`src/rtl/sprite_pkg.sv`:
```
// Purpose: constants and types shared by the sprite ROM arbiter and the pixel layer mux.
// Latency: none (declarations only).
// Backpressure: not applicable.
package sprite_pkg;

    localparam int PIX_W  = 5;
    localparam int ADDR_W = 16;

    localparam logic [PIX_W-1:0] TRANSPARENT_PIX = 5'h15;

    typedef logic [PIX_W-1:0]  pixel_t;
    typedef logic [ADDR_W-1:0] sprite_addr_t;

endpackage

```
`src/rtl/sprite_rom_arbiter_if.sv`:
```
// Purpose: fetcher-facing bundle of the sprite ROM arbiter (requests, grants, pixel responses).
// Latency: none (wires only).
// Backpressure: a fetcher holds req with a stable address until it sees its gnt bit.
interface sprite_rom_arbiter_if #(
    parameter int NUM_REQ = 4,
    parameter int ADDR_W  = sprite_pkg::ADDR_W,
    parameter int PIX_W   = sprite_pkg::PIX_W
);
    import sprite_pkg::*;

    logic [NUM_REQ-1:0]        req;
    logic [NUM_REQ*ADDR_W-1:0] req_addr;
    logic [NUM_REQ-1:0]        gnt;
    logic [NUM_REQ-1:0]        rsp_valid;
    logic [PIX_W-1:0]          rsp_pixel;
    logic                      rsp_opaque;

    // Fetcher side.
    modport master (
        output req, req_addr,
        input  gnt, rsp_valid, rsp_pixel, rsp_opaque
    );

    // Arbiter side.
    modport slave (
        input  req, req_addr,
        output gnt, rsp_valid, rsp_pixel, rsp_opaque
    );

endinterface

```
`src/rtl/sprite_rom_arbiter_rr_picker.sv`:
```
// Purpose: round-robin picker; first set req bit scanning from ptr upward, wrapping at NUM_REQ.
// Latency: combinational.
// Backpressure: none; a request simply stays unpicked until its turn comes.
module rr_picker #(
    parameter int NUM_REQ = 4,
    parameter int PTR_W   = (NUM_REQ > 1) ? $clog2(NUM_REQ) : 1
) (
    input  logic [NUM_REQ-1:0] req,
    input  logic [PTR_W-1:0]   ptr,
    output logic [NUM_REQ-1:0] gnt,
    output logic [PTR_W-1:0]   win_idx,
    output logic               win_vld
);

    logic [PTR_W:0] pos;

    // Walk the NUM_REQ positions starting at ptr; the wrap is explicit so non-power-of-two counts work.
    always_comb begin
        gnt     = '0;
        win_idx = '0;
        win_vld = 1'b0;
        pos     = '0;
        for (int k = 0; k < NUM_REQ; k++) begin
            pos = {1'b0, ptr} + (PTR_W+1)'(k);
            if (pos >= (PTR_W+1)'(NUM_REQ)) begin
                pos = pos - (PTR_W+1)'(NUM_REQ);
            end
            for (int i = 0; i < NUM_REQ; i++) begin
                if (!win_vld && (pos == (PTR_W+1)'(i)) && req[i]) begin
                    win_vld = 1'b1;
                    win_idx = PTR_W'(i);
                    gnt[i]  = 1'b1;
                end
            end
        end
    end

endmodule

```
`src/rtl/sprite_rom_arbiter.sv`:
```
// Purpose: shares one synchronous sprite ROM among NUM_REQ fetchers with round-robin grants.
// Latency: grant in cycle T -> rsp_valid/rsp_pixel in cycle T+ROM_LAT+2.
// Backpressure: one grant per cycle; losers keep req high and wait at most NUM_REQ-1 cycles.
module sprite_rom_arbiter #(
    parameter int                           NUM_REQ     = 4,
    parameter int                           ADDR_W      = sprite_pkg::ADDR_W,
    parameter int                           PIX_W       = sprite_pkg::PIX_W,
    parameter int                           ROM_LAT     = 2,
    parameter logic [sprite_pkg::PIX_W-1:0] TRANSPARENT = sprite_pkg::TRANSPARENT_PIX
) (
    input  logic                Clk,
    input  logic                Reset,
    sprite_rom_arbiter_if.slave bus,
    output logic [ADDR_W-1:0]   rom_addr,
    output logic                rom_en,
    input  logic [PIX_W-1:0]    rom_data
);
    import sprite_pkg::*;

    localparam int PTR_W = (NUM_REQ > 1) ? $clog2(NUM_REQ) : 1;
    localparam int TAG_N = ROM_LAT + 1;

    logic [PTR_W-1:0]                ptr_q, ptr_d;
    logic [ADDR_W-1:0]               rom_addr_q, rom_addr_d;
    logic                            rom_en_q, rom_en_d;
    logic [TAG_N-1:0]                tag_vld_q, tag_vld_d;
    logic [TAG_N-1:0][NUM_REQ-1:0]   tag_id_q, tag_id_d;
    logic [NUM_REQ-1:0]              rsp_valid_q, rsp_valid_d;
    logic [PIX_W-1:0]                rsp_pixel_q, rsp_pixel_d;

    logic [NUM_REQ-1:0]              pick_gnt;
    logic [PTR_W-1:0]                pick_idx;
    logic                            pick_vld;
    logic [NUM_REQ-1:0]              gnt;
    logic                            grant_vld;

    rr_picker #(
        .NUM_REQ (NUM_REQ),
        .PTR_W   (PTR_W)
    ) u_picker (
        .req     (bus.req),
        .ptr     (ptr_q),
        .gnt     (pick_gnt),
        .win_idx (pick_idx),
        .win_vld (pick_vld)
    );

    // Nothing is accepted while Reset is high, since the tag pipeline would discard it anyway.
    assign gnt       = Reset ? '0 : pick_gnt;
    assign grant_vld = ~Reset & pick_vld;

    // Pointer advance past the winner and ROM address/enable issue for the granted request.
    always_comb begin
        ptr_d      = ptr_q;
        rom_addr_d = rom_addr_q;
        rom_en_d   = 1'b0;
        if (grant_vld) begin
            ptr_d    = (pick_idx == PTR_W'(NUM_REQ-1)) ? '0 : pick_idx + PTR_W'(1);
            rom_en_d = 1'b1;
            for (int i = 0; i < NUM_REQ; i++) begin
                if (pick_idx == PTR_W'(i)) begin
                    rom_addr_d = bus.req_addr[i*ADDR_W +: ADDR_W];
                end
            end
        end
    end

    // Tag shift register: stage 0 lines up with rom_addr, stage ROM_LAT with rom_data.
    always_comb begin
        tag_vld_d    = '0;
        tag_id_d     = '0;
        tag_vld_d[0] = grant_vld;
        tag_id_d[0]  = gnt;
        for (int s = 1; s < TAG_N; s++) begin
            tag_vld_d[s] = tag_vld_q[s-1];
            tag_id_d[s]  = tag_id_q[s-1];
        end
    end

    // Capture the ROM word for the aligned tag; pixel holds between responses.
    always_comb begin
        rsp_valid_d = '0;
        rsp_pixel_d = rsp_pixel_q;
        if (tag_vld_q[ROM_LAT]) begin
            rsp_valid_d = tag_id_q[ROM_LAT];
            rsp_pixel_d = rom_data;
        end
    end

    // State registers; reset drops every in-flight tag and restarts the rotation at requester 0.
    always_ff @(posedge Clk) begin
        if (Reset) begin
            ptr_q       <= '0;
            rom_addr_q  <= '0;
            rom_en_q    <= 1'b0;
            tag_vld_q   <= '0;
            tag_id_q    <= '0;
            rsp_valid_q <= '0;
            rsp_pixel_q <= TRANSPARENT;
        end else begin
            ptr_q       <= ptr_d;
            rom_addr_q  <= rom_addr_d;
            rom_en_q    <= rom_en_d;
            tag_vld_q   <= tag_vld_d;
            tag_id_q    <= tag_id_d;
            rsp_valid_q <= rsp_valid_d;
            rsp_pixel_q <= rsp_pixel_d;
        end
    end

    assign bus.gnt        = gnt;
    assign bus.rsp_valid  = rsp_valid_q;
    assign bus.rsp_pixel  = rsp_pixel_q;
    assign bus.rsp_opaque = (|rsp_valid_q) && (rsp_pixel_q != TRANSPARENT);
    assign rom_addr       = rom_addr_q;
    assign rom_en         = rom_en_q;

endmodule

```
`src/flat_wrapper.sv`:
```
// flat-port wrapper written by rule: the top's interface ports become plain ports
module sprite_rom_arbiter_flat import sprite_pkg::*;
#(
    parameter int                           NUM_REQ     = 4,
    parameter int                           ADDR_W      = sprite_pkg::ADDR_W,
    parameter int                           PIX_W       = sprite_pkg::PIX_W,
    parameter int                           ROM_LAT     = 2,
    parameter logic [sprite_pkg::PIX_W-1:0] TRANSPARENT = sprite_pkg::TRANSPARENT_PIX
)
  (Clk, Reset, rom_addr, rom_en, rom_data, bus_req, bus_req_addr, bus_gnt, bus_rsp_valid, bus_rsp_pixel, bus_rsp_opaque);
  sprite_rom_arbiter_if #(.NUM_REQ(NUM_REQ), .ADDR_W(ADDR_W), .PIX_W(PIX_W)) bus_i ();
  input  logic Clk;
  input  logic Reset;
  output logic [ADDR_W-1:0] rom_addr;
  output logic rom_en;
  input  logic [PIX_W-1:0] rom_data;
  input wire logic [$bits(bus_i.req)-1:0] bus_req;
  input wire logic [$bits(bus_i.req_addr)-1:0] bus_req_addr;
  output wire logic [$bits(bus_i.gnt)-1:0] bus_gnt;
  output wire logic [$bits(bus_i.rsp_valid)-1:0] bus_rsp_valid;
  output wire logic [$bits(bus_i.rsp_pixel)-1:0] bus_rsp_pixel;
  output wire logic [$bits(bus_i.rsp_opaque)-1:0] bus_rsp_opaque;
  assign bus_i.req = bus_req;
  assign bus_i.req_addr = bus_req_addr;
  assign bus_gnt = bus_i.gnt;
  assign bus_rsp_valid = bus_i.rsp_valid;
  assign bus_rsp_pixel = bus_i.rsp_pixel;
  assign bus_rsp_opaque = bus_i.rsp_opaque;
  sprite_rom_arbiter #(.NUM_REQ(NUM_REQ), .ADDR_W(ADDR_W), .PIX_W(PIX_W), .ROM_LAT(ROM_LAT), .TRANSPARENT(TRANSPARENT)) u_core (.Clk(Clk), .Reset(Reset), .bus(bus_i), .rom_addr(rom_addr), .rom_en(rom_en), .rom_data(rom_data));
endmodule
```
`config.mk`:
```
export PLATFORM = asap7
export DESIGN_NAME = sprite_rom_arbiter_flat
export DESIGN_NICKNAME = d
export VERILOG_FILES = /design/src/rtl/sprite_pkg.sv /design/src/rtl/sprite_rom_arbiter_if.sv /design/src/rtl/sprite_rom_arbiter_rr_picker.sv /design/src/rtl/sprite_rom_arbiter.sv /design/src/flat_wrapper.sv
export SDC_FILE = /design/constraint.sdc
export NUM_CORES = 1
export LEC_CHECK = 0
export BUFFER_PORTS_ARGS = -buffer_cell BUFx2_ASAP7_75t_R
export CORE_MARGIN = 1
export CORE_UTILIZATION = 51
export CORNER = TC
export CTS_BUF_LIST = BUFx2_ASAP7_75t_R
export CTS_CLUSTER_DIAMETER = 15
export CTS_CLUSTER_SIZE = 24
export DETAILED_ROUTE_END_ITERATION = 8
export HOLD_SLACK_MARGIN = 2.0
export PLACE_DENSITY = 0.84
export SLEW_MARGIN = 30
export SYNTH_ARGS = -nofsm -noshare
export SYNTH_HDL_FRONTEND = slang
export SYNTH_SLANG_ARGS = --single-unit
```
`constraint.sdc`:
```
# times in ps, capacitances in fF
create_clock -name Clk -period 280 [get_ports Clk]
set_input_delay 0 -clock Clk [delete_from_list [all_inputs] [get_ports Clk]]
set_output_delay 0 -clock Clk [all_outputs]
set_load 5 [all_outputs]
```
Word level (Yosys, flattened, before mapping)
Index checks and enable logic that the tools add are counted.
{ "word_totals": {"register_bits": 43, "inputBits": 75} }
{ "op_classes": {"addsub": 8, "magnitude_cmp": 4, "n_eq_ne": 16, "muxes": 57, "bitwise_logic": 3, "n_reduce_logical": 56} }
{ "ops": {"columns": ["operator", "count"], "rows": [
  ["$mux W16", 4],
  ["$mux W1", 33],
  ["$logic_and A1 B1 Y1", 32],
  ["$mux W2", 15],
  ["$eq A3 B2 Y1 const B", 8],
  ["$logic_not A1 Y1", 15],
  ["$eq A3 B1 Y1 const B", 4],
  ["$logic_not A3 Y1", 4],
  ["$mux W3", 4],
  ["$ge A3 B3 Y1 const B", 3],
  ["$sub A3 B3 Y3 const B", 3],
  ["$add A2 B2 Y3 const B", 2],
  ["$ne A5 B5 Y1 const B", 1],
  ["$eq A2 B2 Y1 const B", 2],
  ["$mux W4", 1],
  ["$reduce_bool A4 Y1", 1],
  ["$reduce_or A4 Y1", 1],
  ["$add A2 B1 Y3 const B", 1],
  ["$ge A2 B3 Y1 const B", 1],
  ["$sub A2 B3 Y3 const B", 1],
  ["$add A2 B1 Y2 const B", 1],
  ["$eq A2 B1 Y1 const B", 1],
  ["$logic_not A2 Y1", 1],
  ["$not A1 Y1", 2],
  ["3 further kinds", 3]
]} }

Logic depth before layout (Yosys ltp)
Gate-level depths: netlist of run 1.
{ "depth": {"depth_word": 70, "mapped_depth": 8} }

By module
A second synthesis of run 1 with hierarchy kept.
{ "unflattened": {"cells_unflattened": 251, "area_unflattened_um2": 35.925} }
{ "modules_own_cells": {"columns": ["module", "instances", "cells_per_inst", "area_per_inst_um2", "seq_area_each_um2"], "rows": [
  ["sprite_rom_arbiter", 1, 218, 32.338, 12.247],
  ["rr_picker", 1, 33, 3.587, 0.000]
]} }

Least setup slack after synthesis of run 1
Ideal clock, no wire load.
{ "synth_path": {"kind": "register to register", "start": "register u_core.ptr_q[1]", "end": "register u_core.rom_addr_q[4] (netlist: u_core.rom_addr[4])", "setup_ps": 6.8, "t_arrival_ps": 255.4, "required_ps": 273.2, "path_slack_ps": 17.9, "stages_incl_launch_ff": 9, "path_buffers": 3, "period_less_slack_ps": 262.1, "cell_sequence": "DFFHQNx1 -> BUFx3 -> AO21x1 -> AO221x1 -> BUFx6f -> BUFx12f -> OR2x2 -> OA211x2 -> OA211x2"} }
{ "synth_via": {"elab_chain_cells": 69, "elab_cells_between_ends": 118} }
{ "synth_lines": {"columns": ["item", "line_no", "text"], "rows": [
  ["from (decl)", "sprite_rom_arbiter.sv:23", "logic [PTR_W-1:0] ptr_q, ptr_d;"],
  ["from (signal assigned)", "sprite_rom_arbiter.sv:101", "ptr_q <= ptr_d;"],
  ["$sub A2 B3 Y3 or $ge A2 B3 Y1 (tied branches)", "sprite_rom_arbiter_rr_picker.sv:26, sprite_rom_arbiter_rr_picker.sv:25", null],
  ["$mux W3", "sprite_rom_arbiter_rr_picker.sv:25", "if (pos >= (PTR_W+1)'(NUM_REQ)) begin"],
  ["$logic_not A3 Y1", "sprite_rom_arbiter_rr_picker.sv:29", "if (!win_vld && (pos == (PTR_W+1)'(i)) && req[i]) begin"],
  ["$logic_and A1 B1 Y1", "sprite_rom_arbiter_rr_picker.sv:29", null],
  ["$mux W1", "sprite_rom_arbiter_rr_picker.sv:29", null],
  ["$logic_not A1 Y1", "sprite_rom_arbiter_rr_picker.sv:29", null],
  ["$logic_and A1 B1 Y1 (2 in series)", "sprite_rom_arbiter_rr_picker.sv:29", null],
  ["$mux W1", "sprite_rom_arbiter_rr_picker.sv:29", null],
  ["[48 not listed]", null, null],
  ["$logic_not A1 Y1", "sprite_rom_arbiter_rr_picker.sv:29", null],
  ["$logic_and A1 B1 Y1 (2 in series)", "sprite_rom_arbiter_rr_picker.sv:29", null],
  ["$mux W1", "sprite_rom_arbiter_rr_picker.sv:29", null],
  ["$logic_not A1 Y1", "sprite_rom_arbiter_rr_picker.sv:29", null],
  ["$logic_and A1 B1 Y1 (2 in series)", "sprite_rom_arbiter_rr_picker.sv:29", null],
  ["$mux W2", "sprite_rom_arbiter_rr_picker.sv:29", null],
  ["$eq A2 B1 Y1", "sprite_rom_arbiter.sv:61", "if (pick_idx == PTR_W'(i)) begin"],
  ["$mux W16 (3 in series)", "sprite_rom_arbiter.sv:61", null],
  ["to (signal assigned)", "sprite_rom_arbiter.sv:102", "rom_addr_q <= rom_addr_d;"],
  ["to (decl)", "sprite_rom_arbiter.sv:24", "logic [ADDR_W-1:0] rom_addr_q, rom_addr_d;"]
]} }
Several ways; a longest one is shown, not always the timed one.
A chain may end at the register's enable or synchronous reset.

Worst setup path in the final report of run 1
{ "layout_path": {"start": "register u_core.ptr_q[1]", "end": "register u_core.rom_addr_q[1] (netlist: u_core.rom_addr[1])"} }
Same word-level chain as after synthesis.

==> results of run 1 <==
## state kept, by name, summed over array words and instances (netlist names)
| signal | count |
|---|---|
| u_core.rom_addr | 16 |
| u_core.tag_id_d | 8 |
| u_core.bus.rsp_pixel | 5 |
| u_core.bus.rsp_valid | 4 |
| u_core.tag_id_q | 4 |
| u_core.tag_vld_q | 3 |
| u_core.ptr_q | 2 |
## cells by family after synthesis
| kind of cell | Yosys count |
|---|---|
| AO/OA/AOI/OAI | 89 |
| AND/OR/NAND/NOR | 58 |
| buffers and inverters | 59 |
| flip-flops | 42 |
## worst max-delay path by stage
stage / depth (start not counted) / start / end / slack (ps)
finish: 7 / u_core.ptr_q[1] / u_core.rom_addr[1] / -6
global route: 7 / u_core.ptr_q[1] / u_core.rom_addr[5] / -9
CTS: 7 / u_core.ptr_q[1] / u_core.rom_addr[1] / -2
detailed placement: 6 / u_core.ptr_q[1] / u_core.rom_addr[2] / 2
global placement: 6 / u_core.ptr_q[1] / u_core.rom_addr[2] / 8
floorplan: 8 / u_core.ptr_q[1] / u_core.rom_addr[4] / 18
## Yosys cell counts
cell type	count
AO21x1	10
BUFx2	21
BUFx12f	1
DFFHQNx1	42
AOI211x1	1
AO22x1	1
AO221x1	20
OR3x1	1
OA21x2	1
OAI21x1	2
AND3x1	4
NOR2x2	1
NAND2x1	8
INVx1	30
BUFx6f	2
INVx2	2
BUFx3	3
OA211x2	50
NOR2x1	21
AOI21x1	4
OR4x1	2
OR2x2	21
## per-layer routing
metal  wire length [µm]  GRT usage [%]  up-vias
M7                    0              0        -
M6                    0              0        0
M5                   65           5.00        0
M3                  466           25.1      267
M4                  113           3.68       70
M2                  274           20.6     1649
M1                    -              -     1250
## report_power, final
| group | internal, mW | switching (mW) |
|---|---|---|
| sequential | 0.193 | 0.00586 |
| clock | 0.0246 | 0.0654 |
| combinational | 0.0856 | 0.0765 |
## cell type report
| cell class | instances | area (µm²) |
|---|---|---|
| Sequential cell | 42 | 12.3 |
| Clock buffer | 5 | 0.365 |
| Clock inverter | 3 | 0.496 |
| Fill cell | 250 | 13.7 |
| Multi-Input combinational cell | 147 | 15.9 |
| Tap cell | 58 | 1.69 |
| Inverter | 32 | 1.43 |
| Timing Repair Buffer | 208 | 15.9 |
## repair_timing
action	CTS	global route
setup buffers	8	0
hold buffers	76	7
cloned	1	0
hold endpoints to repair	38	7
pin swaps	10	10
resized for setup	12	0
setup endpoints to repair	17	20
## per-stage QoR
| step | std cells | setup slack [ps] | cell area [µm²] | setup TNS (ps) |
|---|---|---|---|---|
| finish | 495 | -5.51 | 48.0 | -24.3 |
| global route | 495 | -8.61 | 48.0 | -108 |
| CTS | 488 | -2.41 | 47.5 | -6.42 |
| detailed placement | 396 | 1.64 | 40.1 | 0 |
| global placement | 396 | 8.21 | 40.1 | 0 |
| floorplan | 248 | 17.9 | 31.9 | 0 |
## worst max-delay path, cell delays in order (launching register included)
cell and delay (ps):
DFFHQNx1 70, BUFx6f 26, BUFx12f 18, AO221x1 41, BUFx3 32, OR2x2 25
OA211x2 34, OA211x2 36
==> results_dict.tcl, run 1 <==
set metrics [dict create \
    synthAdderAreaFrac_pct 0 \
    worstHoldPathCells 4 \
    layout_common_cells "BUFx2 (189), OA211x2 (50), DFFHQNx1 (41), INVx1 (30)" \
    die-area_um2 98.2 \
    path_clk_slew_ps 44 \
    wl_um 918 \
    drtIter0Drc 93 \
    final_common_cell "BUFx2" \
    clockRootBuffer "BUFx2" \
    start_kind "register" \
    crit_required_ps 336 \
    grt_pass1_wl_um 1410 \
    dp_hpwl_um 581 \
    synth_top_area_cell "DFFHQNx1" \
    layout-drive-gt1-share_pct 67.3 \
    grt_util_all_layers_pct 11.2 \
    hp-class "in -> reg" \
    tightestPinTransition_ps 117 \
    failed_checks "setup timing" \
    grt.overflow.total 0 \
    synth_xor_area_share_pct 0 \
    cts_buffers 5 \
    die-width_um 9.91 \
    r2r-end "u_core.rom_addr[1]" \
    drv_cap 0 \
    yosys_register_bits 42 \
    synth.avg_cell_area_um2 0.129 \
    power_density_nw_per_um2 9390 \
    syn_area_um2 31.9 \
    synth_compound_area_share_pct 33.6 \
    crit_arrival_ps 341 \
    slew_viol_final 0 \
    cp_max_fo 7 \
    reg2reg_depth 7 \
    fin_util_pct 77.8 \
    first_pass_iters 4 \
    synth_comb_area_leader "compound AO/OA/AOI/OAI gates" \
    crit_type "reg -> reg" \
    ios 106 \
    via_per_inst 6.54 \
    worst_setup_path_end_kind "register" \
    yosysSeqAreaShare_pct 38.4 \
    core_region_area_um2 61.7 \
    area_delta_synth_final_pct 50.5 \
    min-delay-start "bus_req_addr[33]" \
    p_total_mw 0.451 \
    port_buffers 105 \
    grt_pass1_vias 3190 \
    gp_congestion 0.508 \
    num_rows 29 \
    routedWlPerCell_um 1.85 \
    finClkSkew_ps 5.64 \
    netlist_top_cells_area "DFFHQNx1 (38%), OA211x2 (18%), AO221x1 (9.1%)" \
    ys_warn_count 1 \
    reg2reg_setup_slack_ps -6 \
    min_period_ps 286 \
    antenna_cells 0 \
    fin_ws_ps -5.51 \
    initial_core_util_pct 51.7 \
    cts_tree "built" \
    via_count 3236 \
    whs_ps 5.75 \
    hold_viol_final 0 \
    leakage_nw 42.1 \
    drc 0 \
    r2r-start "u_core.ptr_q[1]" \
    syn_nets 323 \
    netlist-cell-type-count 22 \
    peakVddDrop_mv 2.51 \
    synth_top_area_share_pct 38.4 \
    fin_crit_sh_pct 102 \
    synth-simple-area-share_pct 16.2 \
    max_freq_ghz 3.50 \
    clock_path_buffers 2 \
    setup_viol 7 \
    cts_sinks 42 \
    slew_headroom_pct 63.3 \
    htree_levels 2 \
    die_h_um 9.91 \
    clk_latency_ps 56 \
    rsz0062_at_grt "true" \
    synthCells 248 \
    hold_end "u_core.rom_addr[1]" \
    ant_nets 0 \
    grt_max_degree 24 \
    status "complete, but fails checks" \
    layout.nets 511 \
]
(Power assumes the default switching activity.)
==> run 2: changes to the inputs <==
- CORE_ASPECT_RATIO: unset -> 1.75
- CORE_UTILIZATION: 51 -> 50
- PLACE_DENSITY: 0.84 -> 0.83
==> run 2 against run 1 <==
The flow still finishes with violations (setup timing). Register-to-register slack gained 4 ps. Sequential share of layout area grew 0.50 points. Highest routed layer unchanged. Critical path depth is the same. Cell count grew 0.81%. Fmax grew 1.4%. Core utilization shrank 1.3 points. Non-clock buffer count shrank 14.
==> results_dict.tcl, run 2 (synthesized netlist as in run 1, its figures left out) <==
set metrics [dict create \
    ant_nets 0 \
    finClkSkew_ps 5.36 \
    seqPwrFrac_pct 45.2 \
    min-delay-start "bus_req_addr[32]" \
    grt_util_all_layers_pct 10.3 \
    fin_crit_sh_pct 101 \
    wl_um 865 \
    initial_core_util_pct 51.9 \
    leakage_nw 40.1 \
    gp_congestion 0.545 \
    ios 106 \
    layout-drive-gt1-share_pct 65.7 \
    power.share.clock_pct 19.6 \
    start_kind "register" \
    hold_viol_final 0 \
    peakVddDrop_mv 2.50 \
    via_per_inst 6.18 \
    final_common_cell "BUFx2" \
    p_total_mw 0.440 \
    switching_power_mw 0.142 \
    crit_required_ps 335 \
    antenna_cells 0 \
    r2r-end "u_core.rom_addr[10]" \
    wl_m2_um 263 \
    die-width_um 8.04 \
    wl_m4_um 86 \
    setup_viol 8 \
    status "complete, but fails checks" \
    swShare_pct 32.3 \
    grt_pass1_wl_um 1350 \
    drtIter0Drc 89 \
    path_clk_slew_ps 42 \
    drv_cap 0 \
    n_fill_cell 296 \
    place_ws_ps -3.54 \
    die_h_um 12.6 \
    dp_hpwl_um 620 \
    power_density_nw_per_um2 9340 \
    drc 0 \
    regArea_um2 12.2 \
    cts_sinks 42 \
    p_int_mw 0.298 \
    hp-class "in -> reg" \
    port_buffers 105 \
    worst_setup_path_end_kind "register" \
    worstHoldPathCells 4 \
    htree_levels 2 \
    crit_arrival_ps 336 \
    slew_headroom_pct 65.1 \
    routedWlPerCell_um 1.73 \
    tightestPinTransition_ps 112 \
    highest_layer "M5" \
    crit_type "reg -> reg" \
    via_count 3083 \
    cts_buffers 5 \
    hold_end "u_core.rom_addr[0]" \
    area_delta_synth_final_pct 47.4 \
    rsz0062_at_grt "true" \
    cts_tree "built" \
    min_period_ps 282 \
    reg2reg_setup_slack_ps -2 \
    clockRootBuffer "BUFx2" \
    grt.overflow.total 0 \
    num_rows 38 \
    core_region_area_um2 61.5 \
    max_freq_ghz 3.55 \
    multi_input_area_um2 15.9 \
    largest_reg_flops 16 \
    reg2reg_depth 7 \
    r2r-start "u_core.ptr_q[1]" \
    clock_path_buffers 2 \
    failed_checks "setup timing" \
    layout_common_cells "BUFx2 (181), OA211x2 (50), DFFHQNx1 (42), INVx1 (30)" \
    slew_viol_final 0 \
    combPwrFrac_pct 35.2 \
    fin_ws_ps -1.64 \
    layout.nets 497 \
    die-area_um2 101 \
    first_pass_iters 4 \
    dr_wl_m3_um 455 \
    grt_pass1_vias 3014 \
    clk_latency_ps 56 \
    cp_max_fo 18 \
    grt_max_degree 24 \
]
-- run 2: cell types whose count changed in the layout (fill, tap and decap cells not counted), sizes merged --
cell | previous run | this run
INV | 34 | 35
BUF | 213 | 199
CKINVDC | 1 | 0
-- run 2: timing repair --
item                                    4_1_cts  5_1_grt
endpoints found under the hold margin        38        7
resized for setup                             8        3
setup buffers                                 2        6
endpoints found under the setup margin       17       19
hold buffers                                 67        7
pin swaps                                     0        2
-- run 2: metal layers --
metal  global-route usage (%)  vias up
M6                          0        0
M5                       5.49        0
M1                          -     1222
M3                       23.3      245
M4                       2.65       60
M2                       18.5     1556
M7                          0        -
-- run 2: worst max-delay path by stage --
stage                     from                   to  slack [ps]  cells past startpoint
6_report       u_core.ptr_q[1]  u_core.rom_addr[10]          -2                      7
5_1_grt        u_core.ptr_q[1]   u_core.rom_addr[2]          -6                      7
4_1_cts        u_core.ptr_q[1]           bus_gnt[0]        -0.3                      6
3_5_place_dp   u_core.ptr_q[1]  u_core.rom_addr[13]          -4                      5
3_3_place_gp   u_core.ptr_q[1]  u_core.rom_addr[15]           2                      5
2_1_floorplan  u_core.ptr_q[1]   u_core.rom_addr[4]          18                      8
-- run 2: power by group through the flow --
stage	clock network, mW	registers [mW]	logic (mW)
3_3_place_gp	0	0.207	0.127
3_5_place_dp	0	0.208	0.128
4_1_cts	0.0867	0.199	0.148
5_1_grt	0.0910	0.200	0.161
6_report	0.0862	0.199	0.155
2_1_floorplan	0	0.205	0.0981
-- run 2: critical path: stages, from the launching register on --
cell and delay, ps:
DFFHQNx1 72, BUFx3 30, AO21x1 21, AO221x1 31, BUFx6f 25, OR2x2 26, OA211x2 34, OA211x2 38
-- run 2: per-stage QoR --
| stage | instance area, µm² | std cells | util (%) | setup TNS [ps] | hold WS [ps] |
|---|---|---|---|---|---|
| floorplan | 31.9 | 248 | - | 0 | 5.73 |
| global placement | 40.1 | 409 | 65.2 | 0 | 35.2 |
| detailed placement | 40.1 | 409 | 65.2 | -19.1 | 35.5 |
| CTS | 46.0 | 486 | 74.7 | -0.269 | 2.78 |
| global route | 47.0 | 499 | 76.5 | -64.2 | 1.71 |
| finish | 47.0 | 499 | 76.5 | -6.42 | 4.67 |
-- run 2: final cells by class --
class                      count  area share (%)
multi-input combinational    147            33.8
timing repair buffer         194            31.1
sequential                    42            26.0
tap                           76            4.71
inverter                      32            3.04
clock buffer                   5           0.775
clock inverter                 3           0.527
==> run 3: changes to the inputs <==
- BUFFER_PORTS_ARGS: -buffer_cell BUFx2_ASAP7_75t_R -> unset
- DONT_BUFFER_PORTS: unset -> 1
- PLACE_DENSITY: 0.83 -> 0.66
- SYNTH_HIERARCHICAL: unset -> 1
- SYNTH_MINIMUM_KEEP_SIZE: unset -> 0
==> run 3 against run 2 <==
The run still ends with setup timing unresolved. Cell count down 0.20%. Core utilization down 4.2 points. Global-route usage down 1.2 points. Clock-buffer cell count unchanged. Total power up 26%. Non-clock buffer count down 15. Sequential cell count unchanged. Clock skew up 0.50 ps. Final area up 8.5%. Synthesized area up 13%. Sequential share of layout area down 2.0 points. Critical endpoint is now u_core/rom_addr[12]. Largest cell class unchanged.
==> results_dict.tcl, run 3 <==
set metrics [dict create \
    ys_warn_count 34 \
    hold_viol_final 0 \
    cts_sinks 42 \
    clk_latency_ps 56 \
    layout.nets 490 \
    port_buffers 0 \
    yosys_register_bits 42 \
    synth_top_area_share_pct 34.1 \
    fin_ws_ps -2.85 \
    min_period_ps 283 \
    netlist_top_cells_area "DFFHQNx1 (34%), AO211x2 (21%), AND2x2 (10%)" \
    stdcell_count 498 \
    grt_util_all_layers_pct 9.14 \
    synth_top_area_cell "DFFHQNx1" \
    wl_um 944 \
    dr_wl_m3_um 514 \
    clock_path_buffers 2 \
    via_count 2945 \
    syn_nets 326 \
    cp_max_fo 9 \
    synth.avg_cell_area_um2 0.143 \
    start_kind "register" \
    max_freq_ghz 3.54 \
    wl_m2_um 266 \
    ys_async_sr_fraction_pct 0 \
    routedWlPerCell_um 1.90 \
    netlist-cell-type-count 33 \
    syn_area_um2 35.9 \
    multi_input_area_um2 20.0 \
    ys_dominant_reg_cell "DFFHQNx1" \
    largest_reg_flops 16 \
    antenna_cells 0 \
    path_clk_slew_ps 41 \
    cp_cell_sequence "INVx2 > AO21x1 > AO21x1 > AOI22x1 > BUFx6f > BUFx6f > AND2x2 > AO211x2 > AO32x2" \
    die-width_um 8.41 \
    fin_crit_sh_pct 101 \
    place_inst 324 \
    r2r-start "u_core/ptr_q[1]" \
    min-delay-start "rom_data[1]" \
    htree_levels 2 \
    synthCells 251 \
    ys_top_cells_by_count "AND2x2 (42), DFFHQNx1 (42), AO211x2 (32), INVx1 (30), NOR2x1 (16)" \
    grt_pass1_vias 2746 \
    design_area_um2 51.0 \
    finClkSkew_ps 5.86 \
    grt_max_degree 33 \
    slew_viol_final 0 \
    grt.overflow.total 0 \
    fin_util_pct 72.3 \
    setup_tns_ps -14.4 \
    grt_pass1_wl_um 1260 \
    crit_required_ps 323 \
    slew_headroom_pct 67.2 \
    cp-startpoint "u_core/ptr_q[1]" \
    setup_viol 9 \
    peakVddDrop_mv 3.46 \
    die-area_um2 111 \
    leakage_nw 42.6 \
    cts_buffers 5 \
    final_common_cell "BUFx2" \
    yosysSeqAreaShare_pct 34.1 \
    whs_ps 5.50 \
    placed_area_um2 37.9 \
    first_pass_iters 4 \
    power_density_nw_per_um2 10900 \
    die_h_um 13.2 \
    drv_cap 0 \
    core_region_area_um2 70.5 \
    hp-class "in -> reg" \
    layout-drive-gt1-share_pct 71.6 \
    drtIter0Drc 53 \
    cp_slowest_stage_delay_ps 62 \
    failed_checks "setup timing" \
    layout_common_cells "BUFx2 (168), DFFHQNx1 (42), AO211x2 (32), AND2x2 (31), INVx1 (28)" \
    initial_core_util_pct 50.9 \
    crit_type "reg -> reg" \
    status "complete, but fails checks" \
    dp_hpwl_um 540 \
    area_delta_synth_final_pct 42.0 \
    ios 106 \
    via_per_inst 5.91 \
    ant_nets 0 \
    drc 0 \
    tightestPinTransition_ps 105 \
    gp_congestion 0.509 \
    worst_setup_path_end_kind "register" \
    rsz0062_at_grt "true" \
    cts_tree "built" \
    cp_slowest_cell "DFFHQNx1" \
    crit_arrival_ps 326 \
    regArea_um2 12.2 \
    wl_m4_um 98 \
    num_rows 41 \
    clockRootBuffer "BUFx2" \
    n_fill_cell 294 \
]
run 3: cell types whose count changed after synthesis, sizes merged, moves of 6 or more:
cell,change
AND2,+43
AO32,+16
AO211,+32
NOR2,-6
OA211,-44
OR2,-17
AO221,-20
run 3: logic make-up (layout without fill, tap and decap cells):
kind of cell | Yosys count | count (layout) | share of synthesized area [%]
compound gates | 73 | 73 | 34.0
xor+xnor | 1 | 1 | 0.446
buf+inv | 57 | 222 | 12.1
flops | 42 | 42 | 34.1
simple gates | 78 | 78 | 19.4
run 3: final timing paths:
| check | end | slack, ps | cells past startpoint |
|---|---|---|---|
| min | u_core/bus.rsp_pixel[1] | 5 | 4 |
| max | u_core/rom_addr[12] | -3 | 9 |
| max reg2reg | u_core/rom_addr[12] | -3 | 9 |
| min reg2reg | u_core/bus.rsp_valid[2] | 43 | 1 |
run 3: timing repair:
item,in CTS,in global routing
setup buffers,1,2
pin swaps,0,0
hold buffers,101,62
endpoints found under the hold margin,42,16
endpoints found under the setup margin,17,13
gates resized for setup,1,6
run 3: layer usage:
metal  up-vias  part of all wire (%)  track usage, %
M4          66                    10            4.69
M3         209                    54            20.6
M7           -                     0               0
M6           0                     0               0
M1        1178                     -               -
M5           0                   6.8            5.41
M2        1492                    28            13.7
run 3: critical path, delay by kind of cell (launching register included):
kind / cells / cell delay (ps)
AO/OA/AOI/OAI: 5 / 120
buffers and inverters: 3 / 64
flip-flops: 1 / 62
AND/OR/NAND/NOR: 1 / 21
run 3: metrics by stage:
step	power [mW]	worst slack, ps
2_1_floorplan	0.415	-9.89
3_3_place_gp	0.422	-6.41
3_5_place_dp	0.424	-7.09
4_1_cts	0.529	3.96
5_1_grt	0.570	-8.56
6_report	0.556	-2.85
run 3: final cells by class:
type	count	area share, %
clock buffers	5	0.714
clock inverters	3	0.371
repair buffers	179	27.1
well taps	82	4.69
flip-flops and latches	42	24.0
inverters	35	3.94
multi-input cells	152	39.2
run 3: report_power, final:
part | internal [mW] | switching, mW | leakage (nW)
logic | 0.135 | 0.128 | 32.6
registers | 0.204 | 0.00715 | 9.40
clock network | 0.0216 | 0.0597 | 0.520
total | 0.361 | 0.195 | 42.6
